File: src/rtl/soc_gpio_pad_ctrl.sv
// Pad-side GPIO responder: input synchronizer, per-bit glitch filter, sticky edge flags, irq.
// Build option SOC_GPIO_OUT_REG_EN registers the pad output path (default: combinational).
module soc_gpio_pad_ctrl #(
    parameter int WIDTH         = 32,
    parameter int SYNC_STAGES   = 2,
    parameter int FILTER_CYCLES = 4
) (
    input  logic             clk,
    input  logic             rst_n,
    input  logic [WIDTH-1:0] gpio_dout,
    output logic [WIDTH-1:0] gpio_din,
    input  logic [WIDTH-1:0] pad_in,
    output logic [WIDTH-1:0] pad_out,
    input  logic             filter_en,
    input  logic [WIDTH-1:0] edge_clear,
    output logic [WIDTH-1:0] edge_flags,
    output logic             irq
);

    localparam int CW = $clog2(FILTER_CYCLES);
    localparam logic [CW-1:0] CNT_MAX = CW'(FILTER_CYCLES - 1);

    logic [SYNC_STAGES-1:0][WIDTH-1:0] sync_q;
    logic [SYNC_STAGES-1:0][WIDTH-1:0] sync_d;
    logic [WIDTH-1:0]                  sync;

    logic [WIDTH-1:0]         filt_q;
    logic [WIDTH-1:0]         filt_d;
    logic [WIDTH-1:0]         prev_q;
    logic [WIDTH-1:0][CW-1:0] cnt_q;
    logic [WIDTH-1:0][CW-1:0] cnt_d;

    logic [WIDTH-1:0] flags_q;
    logic [WIDTH-1:0] flags_d;
    logic             irq_q;
    logic             irq_d;

    assign sync_d = {sync_q[SYNC_STAGES-2:0], pad_in};
    assign sync   = sync_q[SYNC_STAGES-1];

    // A bit only moves after CNT_MAX+1 consecutive evaluations of disagreement.
    always_comb begin
        filt_d = filt_q;
        cnt_d  = '0;
        for (int i = 0; i < WIDTH; i++) begin
            if (!filter_en) begin
                filt_d[i] = sync[i];
            end else if (sync[i] != filt_q[i]) begin
                if (cnt_q[i] == CNT_MAX) begin
                    filt_d[i] = sync[i];
                end else begin
                    cnt_d[i] = cnt_q[i] + CW'(1);
                end
            end
        end
    end

    // prev_q lags filt_q by one cycle; set beats clear on collision.
    always_comb begin
        flags_d = (flags_q & ~edge_clear) | (filt_q ^ prev_q);
        irq_d   = |flags_d;
    end

    always_ff @(posedge clk or negedge rst_n) begin
        if (!rst_n) begin
            sync_q  <= '0;
            filt_q  <= '0;
            prev_q  <= '0;
            cnt_q   <= '0;
            flags_q <= '0;
            irq_q   <= 1'b0;
        end else begin
            sync_q  <= sync_d;
            filt_q  <= filt_d;
            prev_q  <= filt_q;
            cnt_q   <= cnt_d;
            flags_q <= flags_d;
            irq_q   <= irq_d;
        end
    end

    assign gpio_din   = filt_q;
    assign edge_flags = flags_q;
    assign irq        = irq_q;

`ifdef SOC_GPIO_OUT_REG_EN
    logic [WIDTH-1:0] pad_q;

    always_ff @(posedge clk or negedge rst_n) begin
        if (!rst_n) begin
            pad_q <= '0;
        end else begin
            pad_q <= gpio_dout;
        end
    end

    assign pad_out = pad_q;
`else
    assign pad_out = gpio_dout;
`endif

endmodule

File: config.mk
export PLATFORM = ihp-sg13g2
export DESIGN_NAME = soc_gpio_pad_ctrl
export DESIGN_NICKNAME = d
export VERILOG_FILES = /design/src/rtl/soc_gpio_pad_ctrl.sv
export SDC_FILE = /design/constraint.sdc
export NUM_CORES = 1
export LEC_CHECK = 0
export BUFFER_PORTS_ARGS = -buffer_cell sg13g2_buf_2
export CORE_UTILIZATION = 45
export DETAILED_ROUTE_END_ITERATION = 10
export PLACE_DENSITY = 0.7
export SYNTH_ARGS = -nofsm -noshare
export SYNTH_HDL_FRONTEND = slang
export SYNTH_SLANG_ARGS = --single-unit
File: constraint.sdc
create_clock -name clk -period 1.6 [get_ports clk]
set_input_delay 0.24 -clock clk [delete_from_list [all_inputs] [get_ports clk]]
set_output_delay 0.24 -clock clk [all_outputs]
set_load 0.02 [all_outputs]
==> results of run 1 <==
-- routing by layer --
layer | GRT usage | vias up | routed length (microns)
Metal4 | 0.002592 | 4 | 260
Metal2 | 0.1632 | 2092 | 12630
Metal3 | 0.1006 | 37 | 9889
Metal1 | - | 2508 | -
Metal5 | 0 | - | 12
-- critical path: stages, from the launching register on --
cell and delay (ns):
dfrbpq_1 0.24, xnor2_1 0.15, nand4_1 0.17, nor4_1 0.34
nand4_1 0.17
-- worst paths after layout --
check	from	end	depth (start not counted)
max in group asynchronous	rst_n	edge_flags[14]	4
max	gpio_din[5]	irq	4
max reg2reg	gpio_din[5]	irq	4
min in group asynchronous	rst_n	cnt_q[40]	2
min reg2reg	sync_d[62]	sync[30]	0
min	pad_in[0]	sync_d[32]	1
-- sequential cells by signal, summed over array words and instances (netlist names) --
signal      cells
prev_q         32
sync_d         32
edge_flags     32
irq             1
gpio_din       32
cnt_q          64
sync           32
-- final cells by class --
class / instances / area (sq um)
flip-flops and latches: 225 / 11020
repair buffers: 180 / 1575
clock buffers: 42 / 1709
multi-input cells: 341 / 3714
clock inverters: 1 / 5.443
fillers: 1597 / 14370
inverters: 1 / 7.258
-- metrics by stage --
step | hold slack, ns | std cells | utilization | instance area [sq um]
final | 0.04365 | 790 | 0.5565 | 18030
after global routing | 0.002922 | 790 | 0.5565 | 18030
after CTS | 0.01813 | 790 | 0.5565 | 18030
after detailed placement | 0.1842 | 747 | 0.5036 | 16320
after global placement | 0.1839 | 747 | 0.5036 | 16320
after floorplan | 0.1836 | 606 | - | 15030
-- report_power, final --
part	switching (W)	internal [W]
combinational	0.000558	0.000472
sequential	0.000245	0.00816
clock	0.00160	0.00340
total	0.00241	0.0120
-- layout by cell type, fill, tap and decap left out --
cell      Yosys  layout
inv_1         0       1
nand2b_1     32      32
nor4_1        4       4
buf_1        35      43
mux2_1       31      31
nor2_1       64      64
nand4_1      17      17
inv_2         1       1
buf_8         0      10
buf_2         4     135
xnor2_1      64      64
buf_4         0       1
mux2_2        1       1
a21oi_1      32      32
nand2_1      64      64
dfrbpq_1    225     225
buf_16        0      33
xor2_1       32      32
-- cells by family after synthesis --
kind of cell / count (synthesis) / share of synthesized area
mux: 32 / 0.03874
compound gates: 32 / 0.01931
flops: 225 / 0.7332
buf+inv: 40 / 0.01979
xor+xnor: 96 / 0.09269
simple gates: 181 / 0.09631
==> results by group, run 1 <==
Drt
  – DRT iter0 DRCs: between 150 and 200
  – 1st-pass router iterations: 4
  – Number of routed nets with antenna violations: 0
  – WL final: around 23000 microns
  – DR WL/cell: 28.85 microns
  – Vias: 4641
  – DRC: 0
  – Vias per inst: 5.875

Global route
  – GRT Overall Usage: 0.06485
  – Largest net degree at the start of global routing: 9
  – Initial antenna violation count: 0
  – GRT overflow: 0
  – First-pass GRT wire length: approximately 36000 microns
  – Vias in the first global route: between 5000 and 6000

Yosys
  – Top_reg_cell synth: dfrbpq_1
  – Sequential cell area fraction in the yosys report: 0.7332
  – Synthesis Warnings: 1
  – Syn avg cell area: between 20 and 25 sq um
  – Most numerous cell in the Yosys netlist: dfrbpq_1
  – Area share of the leading cell type in the synthesized netlist: 0.7332
  – Syn Nets: 705
  – Area contributors post-synth: dfrbpq_1 73%, xnor2_1 6.2%, mux2_1 3.7%
  – Syn Inst Count: 606
  – Seq cells post-synth: approximately 230
  – Synth Cell Area: 15030 sq um
  – Leading area contributor after synthesis: dfrbpq_1
  – Top post-synthesis cells by count: 225 x dfrbpq_1, 64 x nand2_1, 64 x nor2_1, 64 x xnor2_1, 35 x buf_1
  – Post-synth cell types: 14

Timing
  – Final Skew: 0.002625 ns
  – Slew margin rel.: 0.8642
  – Final worst setup slack: 0.3792 ns
  – Hold Fails Final Rpt: 0
  – # setup viols final: 0
  – Minimum clock period: 1.221 ns
  – Period utilization: 0.7630
  – Max-fanout violation count: 0
  – F_max: between 800 and 900 MHz
  – RSZ-0062 raised after global routing: no
  – Fin. max-slew vios: 0
  – Worst Max-Slew Pin Slew: ~0.34 ns
  – Setup TNS: 0 ns

Clock tree
  – CTS resizes: 0
  – Htree depth: 3
  – Clk Latency, worst-skew pair: about 0.28 ns
  – Cts hold-fix bufs: 0
  – Max clock buf depth: 3
  – Sink Count: 225
  – Total CTS buffers: 38
  – Postcts setup bufs: 0
  – Clk Tree Root Cell: buf_8
  – Clock transition at the registers of the reported paths: roughly 0.03 ns
  – CTS tree: built

Critical path
  – Critical Path Sink Type: flop
  – R2R Setup Slk: 0.38 ns
  – Crit Path Category: reg -> reg
  – Arr. time, crit path: 1.36 ns
  – CP required: around 1.7 ns
  – Critical path fanouts, max: 5
  – Worst setup SP type: flop

Power
  – Overall Power: between 0.01 and 0.015 W
  – Maximum VDD drop: around 7900 uV
  – P_leak: 1045 nW
  – Cell Pwr Density: approximately 800 nW/um^2

Die
  – Tapcells inserted: 0
  – Height of the die: 217.8 microns
  – Core ar.: 32410 sq um
  – Die Footprint: 47430 sq um
  – Die width: 217.8 microns
  – Initial core utilization: 0.4639
  – Num ports: 196
  – Row cnt: 47

Final layout
  – # diodes: 0
  – Layout area overhead: 19.95%
  – Layout cell share with drive strength beyond 1: 0.2291
  – # nets final: ~890

Flow run
  – Max Cap Violations: 0

Run status
  – Status: complete, no violations

Hold path
  – Worst Hold Class: in -> reg

Placed design
  – Port-buffer cells: 131
  – Placed wire-length estimate: 17040 microns
  – Dpl ws: ~0.37 ns
  – Routability Congestion: 0.5389
Note: power is estimated with default switching activity, not from simulation.
==> run 2, diff against run 1 <==
==> constraint.sdc (replaced) <==
create_clock -name clk -period 1.2 [get_ports clk]
set_input_delay 0.18 -clock clk [delete_from_list [all_inputs] [get_ports clk]]
set_output_delay 0.18 -clock clk [all_outputs]
set_load 0.02 [all_outputs]
==> results by group, run 2 (synthesized netlist as in run 1, its figures left out) <==
Run status
  – Status: complete, no violations

Power
  – Maximum VDD drop: between 10000 and 15000 uV
  – Overall Power: between 0.015 and 0.02 W
  – P_leak: between 1000 and 1500 nW
  – Cell Pwr Density: ~1000 nW/um^2

Global route
  – GRT overflow: 0
  – Largest net degree at the start of global routing: 9
  – Metal2 global-route usage: 0.1654
  – GRT Overall Usage: 0.06554
  – First-pass GRT wire length: about 37000 microns
  – Vias in the first global route: 5304
  – Gr busiest metal: Metal2
  – Routing usage on Metal4: 0.001296
  – Initial antenna violation count: 0
  – GR Layer Usage Metal3: 0.1023

Clock tree
  – Clock transition at the registers of the reported paths: 0.02 ns
  – Clk Latency, worst-skew pair: 0.29 ns
  – Htree depth: 3
  – Total CTS buffers: 38
  – CTS tree: built
  – Max clock buf depth: 3
  – Clk Tree Root Cell: buf_8
  – Sink Count: 225

Critical path
  – CP Buf/Inv Count: 1
  – Arr. time, crit path: 1.24 ns
  – Crit-path cells: xnor2_1 > nand4_1 > nor4_2 > buf_2 > nand4_1
  – Crit Path Category: reg -> reg
  – Critical path fanouts, max: 2
  – Most used cell, CP: nand4_1
  – Critical Path Sink Type: flop
  – R2r startpoint: gpio_din[4]
  – R2R depth: 5
  – Crit path max-delay family: simple AND/OR/NAND/NOR gates
  – Slowest CP cell: nand4_1
  – Worst R2R End: irq
  – R2R Setup Slk: 0.12 ns
  – CP required: 1.36 ns
  – Worst setup SP type: flop
  – CP max stage delay: around 0.22 ns

Final layout
  – Fillers: 1541
  – # diodes: 0
  – Commonest non-fill, non-tap cell in the layout: dfrbpq_1
  – Layout cell share with drive strength beyond 1: 0.2482
  – Largest register FFs: 64
  – Layout area overhead: 25.44%
  – Most flop-heavy register: cnt_q
  – Commonest non-fill, non-tap cells in the layout: 222 x dfrbpq_1, 150 x buf_2, 64 x nand2_1, 64 x nor2_1, 64 x xnor2_1
  – # nets final: 938
  – Final Instance Area: 18860 sq um

Placed design
  – Placed wire-length estimate: 17320 microns
  – Routability Congestion: 0.5398
  – Port-buffer cells: 131
  – Dpl ws: -0.02587 ns
  – Placed cell areas: 16560 sq um

Drt
  – 1st-pass router iterations: 4
  – Vias per inst: 5.691
  – DRC: 0
  – Number of routed nets with antenna violations: 0
  – DR WL/cell: between 20 and 30 microns
  – DRT iter0 DRCs: approximately 130
  – WL final: 23300 microns
  – Vias: 4792

Timing
  – Period utilization: 0.9001
  – Minimum clock period: 1.080 ns
  – Setup TNS: 0 ns
  – Max-fanout violation count: 0
  – Hold Fails Final Rpt: 0
  – Final Skew: between 0.006 and 0.007 ns
  – Slew margin rel.: 0.9089
  – # setup viols final: 0
  – Worst Max-Slew Pin Slew: 0.2285 ns
  – Final worst setup slack: around 0.12 ns
  – Fin. max-slew vios: 0
  – F_max: 925.8 MHz

Die
  – Initial core utilization: 0.4639
  – Die Footprint: 47430 sq um
  – Row cnt: 47
  – Tapcells inserted: 0
  – Height of the die: 217.8 microns
  – Num ports: 196
  – Die width: 217.8 microns
  – Core ar.: 32410 sq um

Hold path
  – Worst hold start: edge_clear[30]
  – Hold path endpoint: edge_flags[30]
  – Worst Hold Depth: 3
  – Worst Hold Class: in -> reg

Flow run
  – Max Cap Violations: 0
run 2: cell types whose count changed in the layout (fill, tap and decap cells not counted), sizes merged:
cell	previous run	this run
buf	222	242
dlygate4sd3	0	32
run 2: power breakdown:
group | switching, W | internal [W] | total, W
Clock | 0.00215 | 0.00454 | 0.00668
Combinational | 0.000792 | 0.000726 | 0.00152
Sequential | 0.000305 | 0.0109 | 0.0112
Total | 0.00324 | 0.0161 | 0.0194
run 2: worst max path at each step:
stage            startpoint   to  slack (ns)  cells past startpoint
2_1_floorplan   gpio_din[3]  irq        0.28                      4
3_3_place_gp    gpio_din[5]  irq        0.03                      5
3_5_place_dp    gpio_din[5]  irq       -0.03                      5
4_1_cts         gpio_din[5]  irq        0.02                      5
5_1_grt        gpio_din[10]  irq      -0.004                      5
6_report        gpio_din[4]  irq        0.12                      5
run 2: worst min-delay path, stage by stage:
cell and delay [ns]:
buf_2 0.05, nand2b_1 0.07, nand2_1 0.04
run 2: what timing repair did:
| item | CTS | global route |
|---|---|---|
| resized for setup | 1 | 5 |
| setup buffers | 0 | 4 |
| pin swaps | 0 | 9 |
| endpoints found under the hold margin | 32 | 0 |
| hold buffers | 32 | 0 |
| setup endpoints to repair | 1 | 1 |
run 2: layout make-up:
cell class | count | area [sq um] | area share
inverters | 1 | 7.258 | 0.0003848
clock buffers | 42 | 1709 | 0.09063
clock inverters | 1 | 5.443 | 0.0002886
repair buffers | 232 | 2373 | 0.1258
multi-input cells | 341 | 3736 | 0.1981
flip-flops and latches | 225 | 11030 | 0.5848
run 2: layer usage:
metal,routed length [microns],vias up
Metal1,-,2608
Metal2,13190,2150
Metal3,9971,30
Metal4,123,4
Metal5,12,-
run 2: stage by stage:
| step | instances | utilization | hold slack, ns |
|---|---|---|---|
| after floorplan | 606 | - | 0.1836 |
| after global placement | 762 | 0.5109 | 0.1848 |
| after detailed placement | 763 | 0.5111 | 0.1842 |
| after CTS | 838 | 0.5805 | 0.06631 |
| final | 842 | 0.5820 | 0.09680 |
| after global routing | 842 | 0.5820 | 0.06819 |
==> run 3, diff against run 2 <==
--- a/config.mk
+++ b/config.mk
@@ -9,6 +9,7 @@
 export CORE_UTILIZATION = 45
 export DETAILED_ROUTE_END_ITERATION = 10
 export PLACE_DENSITY = 0.7
+export RECOVER_POWER = 50
 export SYNTH_ARGS = -nofsm -noshare
 export SYNTH_HDL_FRONTEND = slang
 export SYNTH_SLANG_ARGS = --single-unit
==> results by group, run 3 (synthesized netlist as in run 1, its figures left out) <==
Power
  – Cell Pwr Density: about 1000 nW/um^2
  – P_leak: 1015 nW
  – Maximum VDD drop: approximately 12000 uV

Critical path
  – Arr. time, crit path: 1.25 ns
  – Worst R2R End: irq
  – Crit path launch: gpio_din[4]
  – Crit path to: irq
  – R2R Setup Slk: 0.10 ns
  – R2r startpoint: gpio_din[4]
  – Worst setup SP type: flop
  – Critical Path Sink Type: flop
  – R2R depth: 5
  – Crit Path Category: reg -> reg
  – Critical path fanouts, max: 2
  – CP required: between 1 and 1.5 ns

Drt
  – DRT iter0 DRCs: 119
  – DR WL/cell: 27.64 microns
  – Vias per inst: 5.716
  – 1st-pass router iterations: 4
  – Vias: 4813
  – DRC: 0
  – WL final: 23270 microns
  – Number of routed nets with antenna violations: 0

Timing
  – Fin. max-slew vios: 0
  – Slew margin rel.: 0.9080
  – Hold Fails Final Rpt: 0
  – Final worst setup slack: 0.1026 ns
  – Hold slack: 0.09565 ns
  – Worst Max-Slew Pin Slew: 0.2306 ns
  – Max-fanout violation count: 0
  – Period utilization: 0.9145
  – F_max: about 900 MHz
  – Final Skew: 0.006760 ns
  – Minimum clock period: 1.097 ns
  – # setup viols final: 0

Die
  – Core ar.: 32410 sq um
  – Tapcells inserted: 0
  – Row cnt: 47
  – Die Footprint: about 47000 sq um
  – Die width: 217.8 microns
  – Num ports: about 200
  – Initial core utilization: 0.4639
  – Height of the die: 217.8 microns

Clock tree
  – Clock transition at the registers of the reported paths: 0.02 ns
  – Htree depth: 3
  – Sink Count: 225
  – Total CTS buffers: 38
  – CTS tree: built
  – Clk Tree Root Cell: buf_8
  – Clk Latency, worst-skew pair: 0.29 ns
  – Max clock buf depth: 3

Flow run
  – Max Cap Violations: 0

Placed design
  – Port-buffer cells: 131
  – Placed wire-length estimate: 17320 microns
  – Dpl ws: -0.02587 ns
  – Routability Congestion: 0.5398
  – Placed cell areas: 16560 sq um

Final layout
  – Layout area overhead: 24.49%
  – Commonest non-fill, non-tap cell in the layout: dfrbpq_1
  – Largest register FFs: 64
  – Most flop-heavy register: cnt_q
  – # nets final: ~940
  – Commonest non-fill, non-tap cells in the layout: 222 x dfrbpq_1, 128 x buf_2, 70 x buf_1
  – Layout cell share with drive strength beyond 1: 0.2126
  – # diodes: 0
  – Final Instance Area: 18720 sq um

Hold path
  – Worst Hold Class: in -> reg

Global route
  – GRT Overall Usage: 0.06554
  – Initial antenna violation count: 0
  – Largest net degree at the start of global routing: 9
  – GRT overflow: 0
  – First-pass GRT wire length: roughly 37000 microns
  – Vias in the first global route: 5304

Run status
  – Status: complete, no violations
## run 3: through the flow
stage                     instances  power, W    util   TNS [ns]
after floorplan                 606   0.01205       -          0
after CTS                       838   0.01952  0.5805          0
after global routing            842   0.01994  0.5775  -0.004353
final                           842   0.01936  0.5775          0
after detailed placement        763   0.01271  0.5111   -0.02587
after global placement          762   0.01264  0.5109          0
## run 3: cell type report
class                   instances  area [sq um]
clock buffers                  42          1709
clock inverters                 1         5.443
fillers                      1562         13690
inverters                       1         7.258
multi-input cells             341          3736
flip-flops and latches        225         11030
repair buffers                232          2230
## run 3: what timing repair did
action,in CTS,in global routing
endpoints found under the setup margin,1,1
pin swaps,0,9
hold buffers,32,0
setup buffers,0,4
resized for setup,1,5
hold endpoints to repair,32,0
## run 3: routing by layer
layer,track usage,routed length (microns)
Metal2,0.1654,13140
Metal3,0.1023,9968
Metal4,0.001296,150
Metal5,0,12
## run 3: worst min-delay path by stage
stage,start,end,cells past startpoint
global placement,sync_d[52],sync[20],0
detailed placement,sync_d[43],sync[11],0
finish,edge_clear[30],edge_flags[30],3
CTS,edge_clear[30],edge_flags[30],3
floorplan,sync_d[32],sync[0],0
global route,edge_clear[30],edge_flags[30],3
## run 3: critical path, cell delays in order, from the launching register on
cell,delay (ns)
dfrbpq_1,0.19
xnor2_1,0.14
nand4_1,0.23
nor4_2,0.18
buf_2,0.13
nand4_1,0.10
## run 3: power breakdown
| group | total [W] | internal [W] | switching (W) |
|---|---|---|---|
| logic | 0.00149 | 0.000702 | 0.000789 |
| clock network | 0.00668 | 0.00454 | 0.00214 |
| registers | 0.0112 | 0.0109 | 0.000306 |
| total | 0.0194 | 0.0161 | 0.00324 |
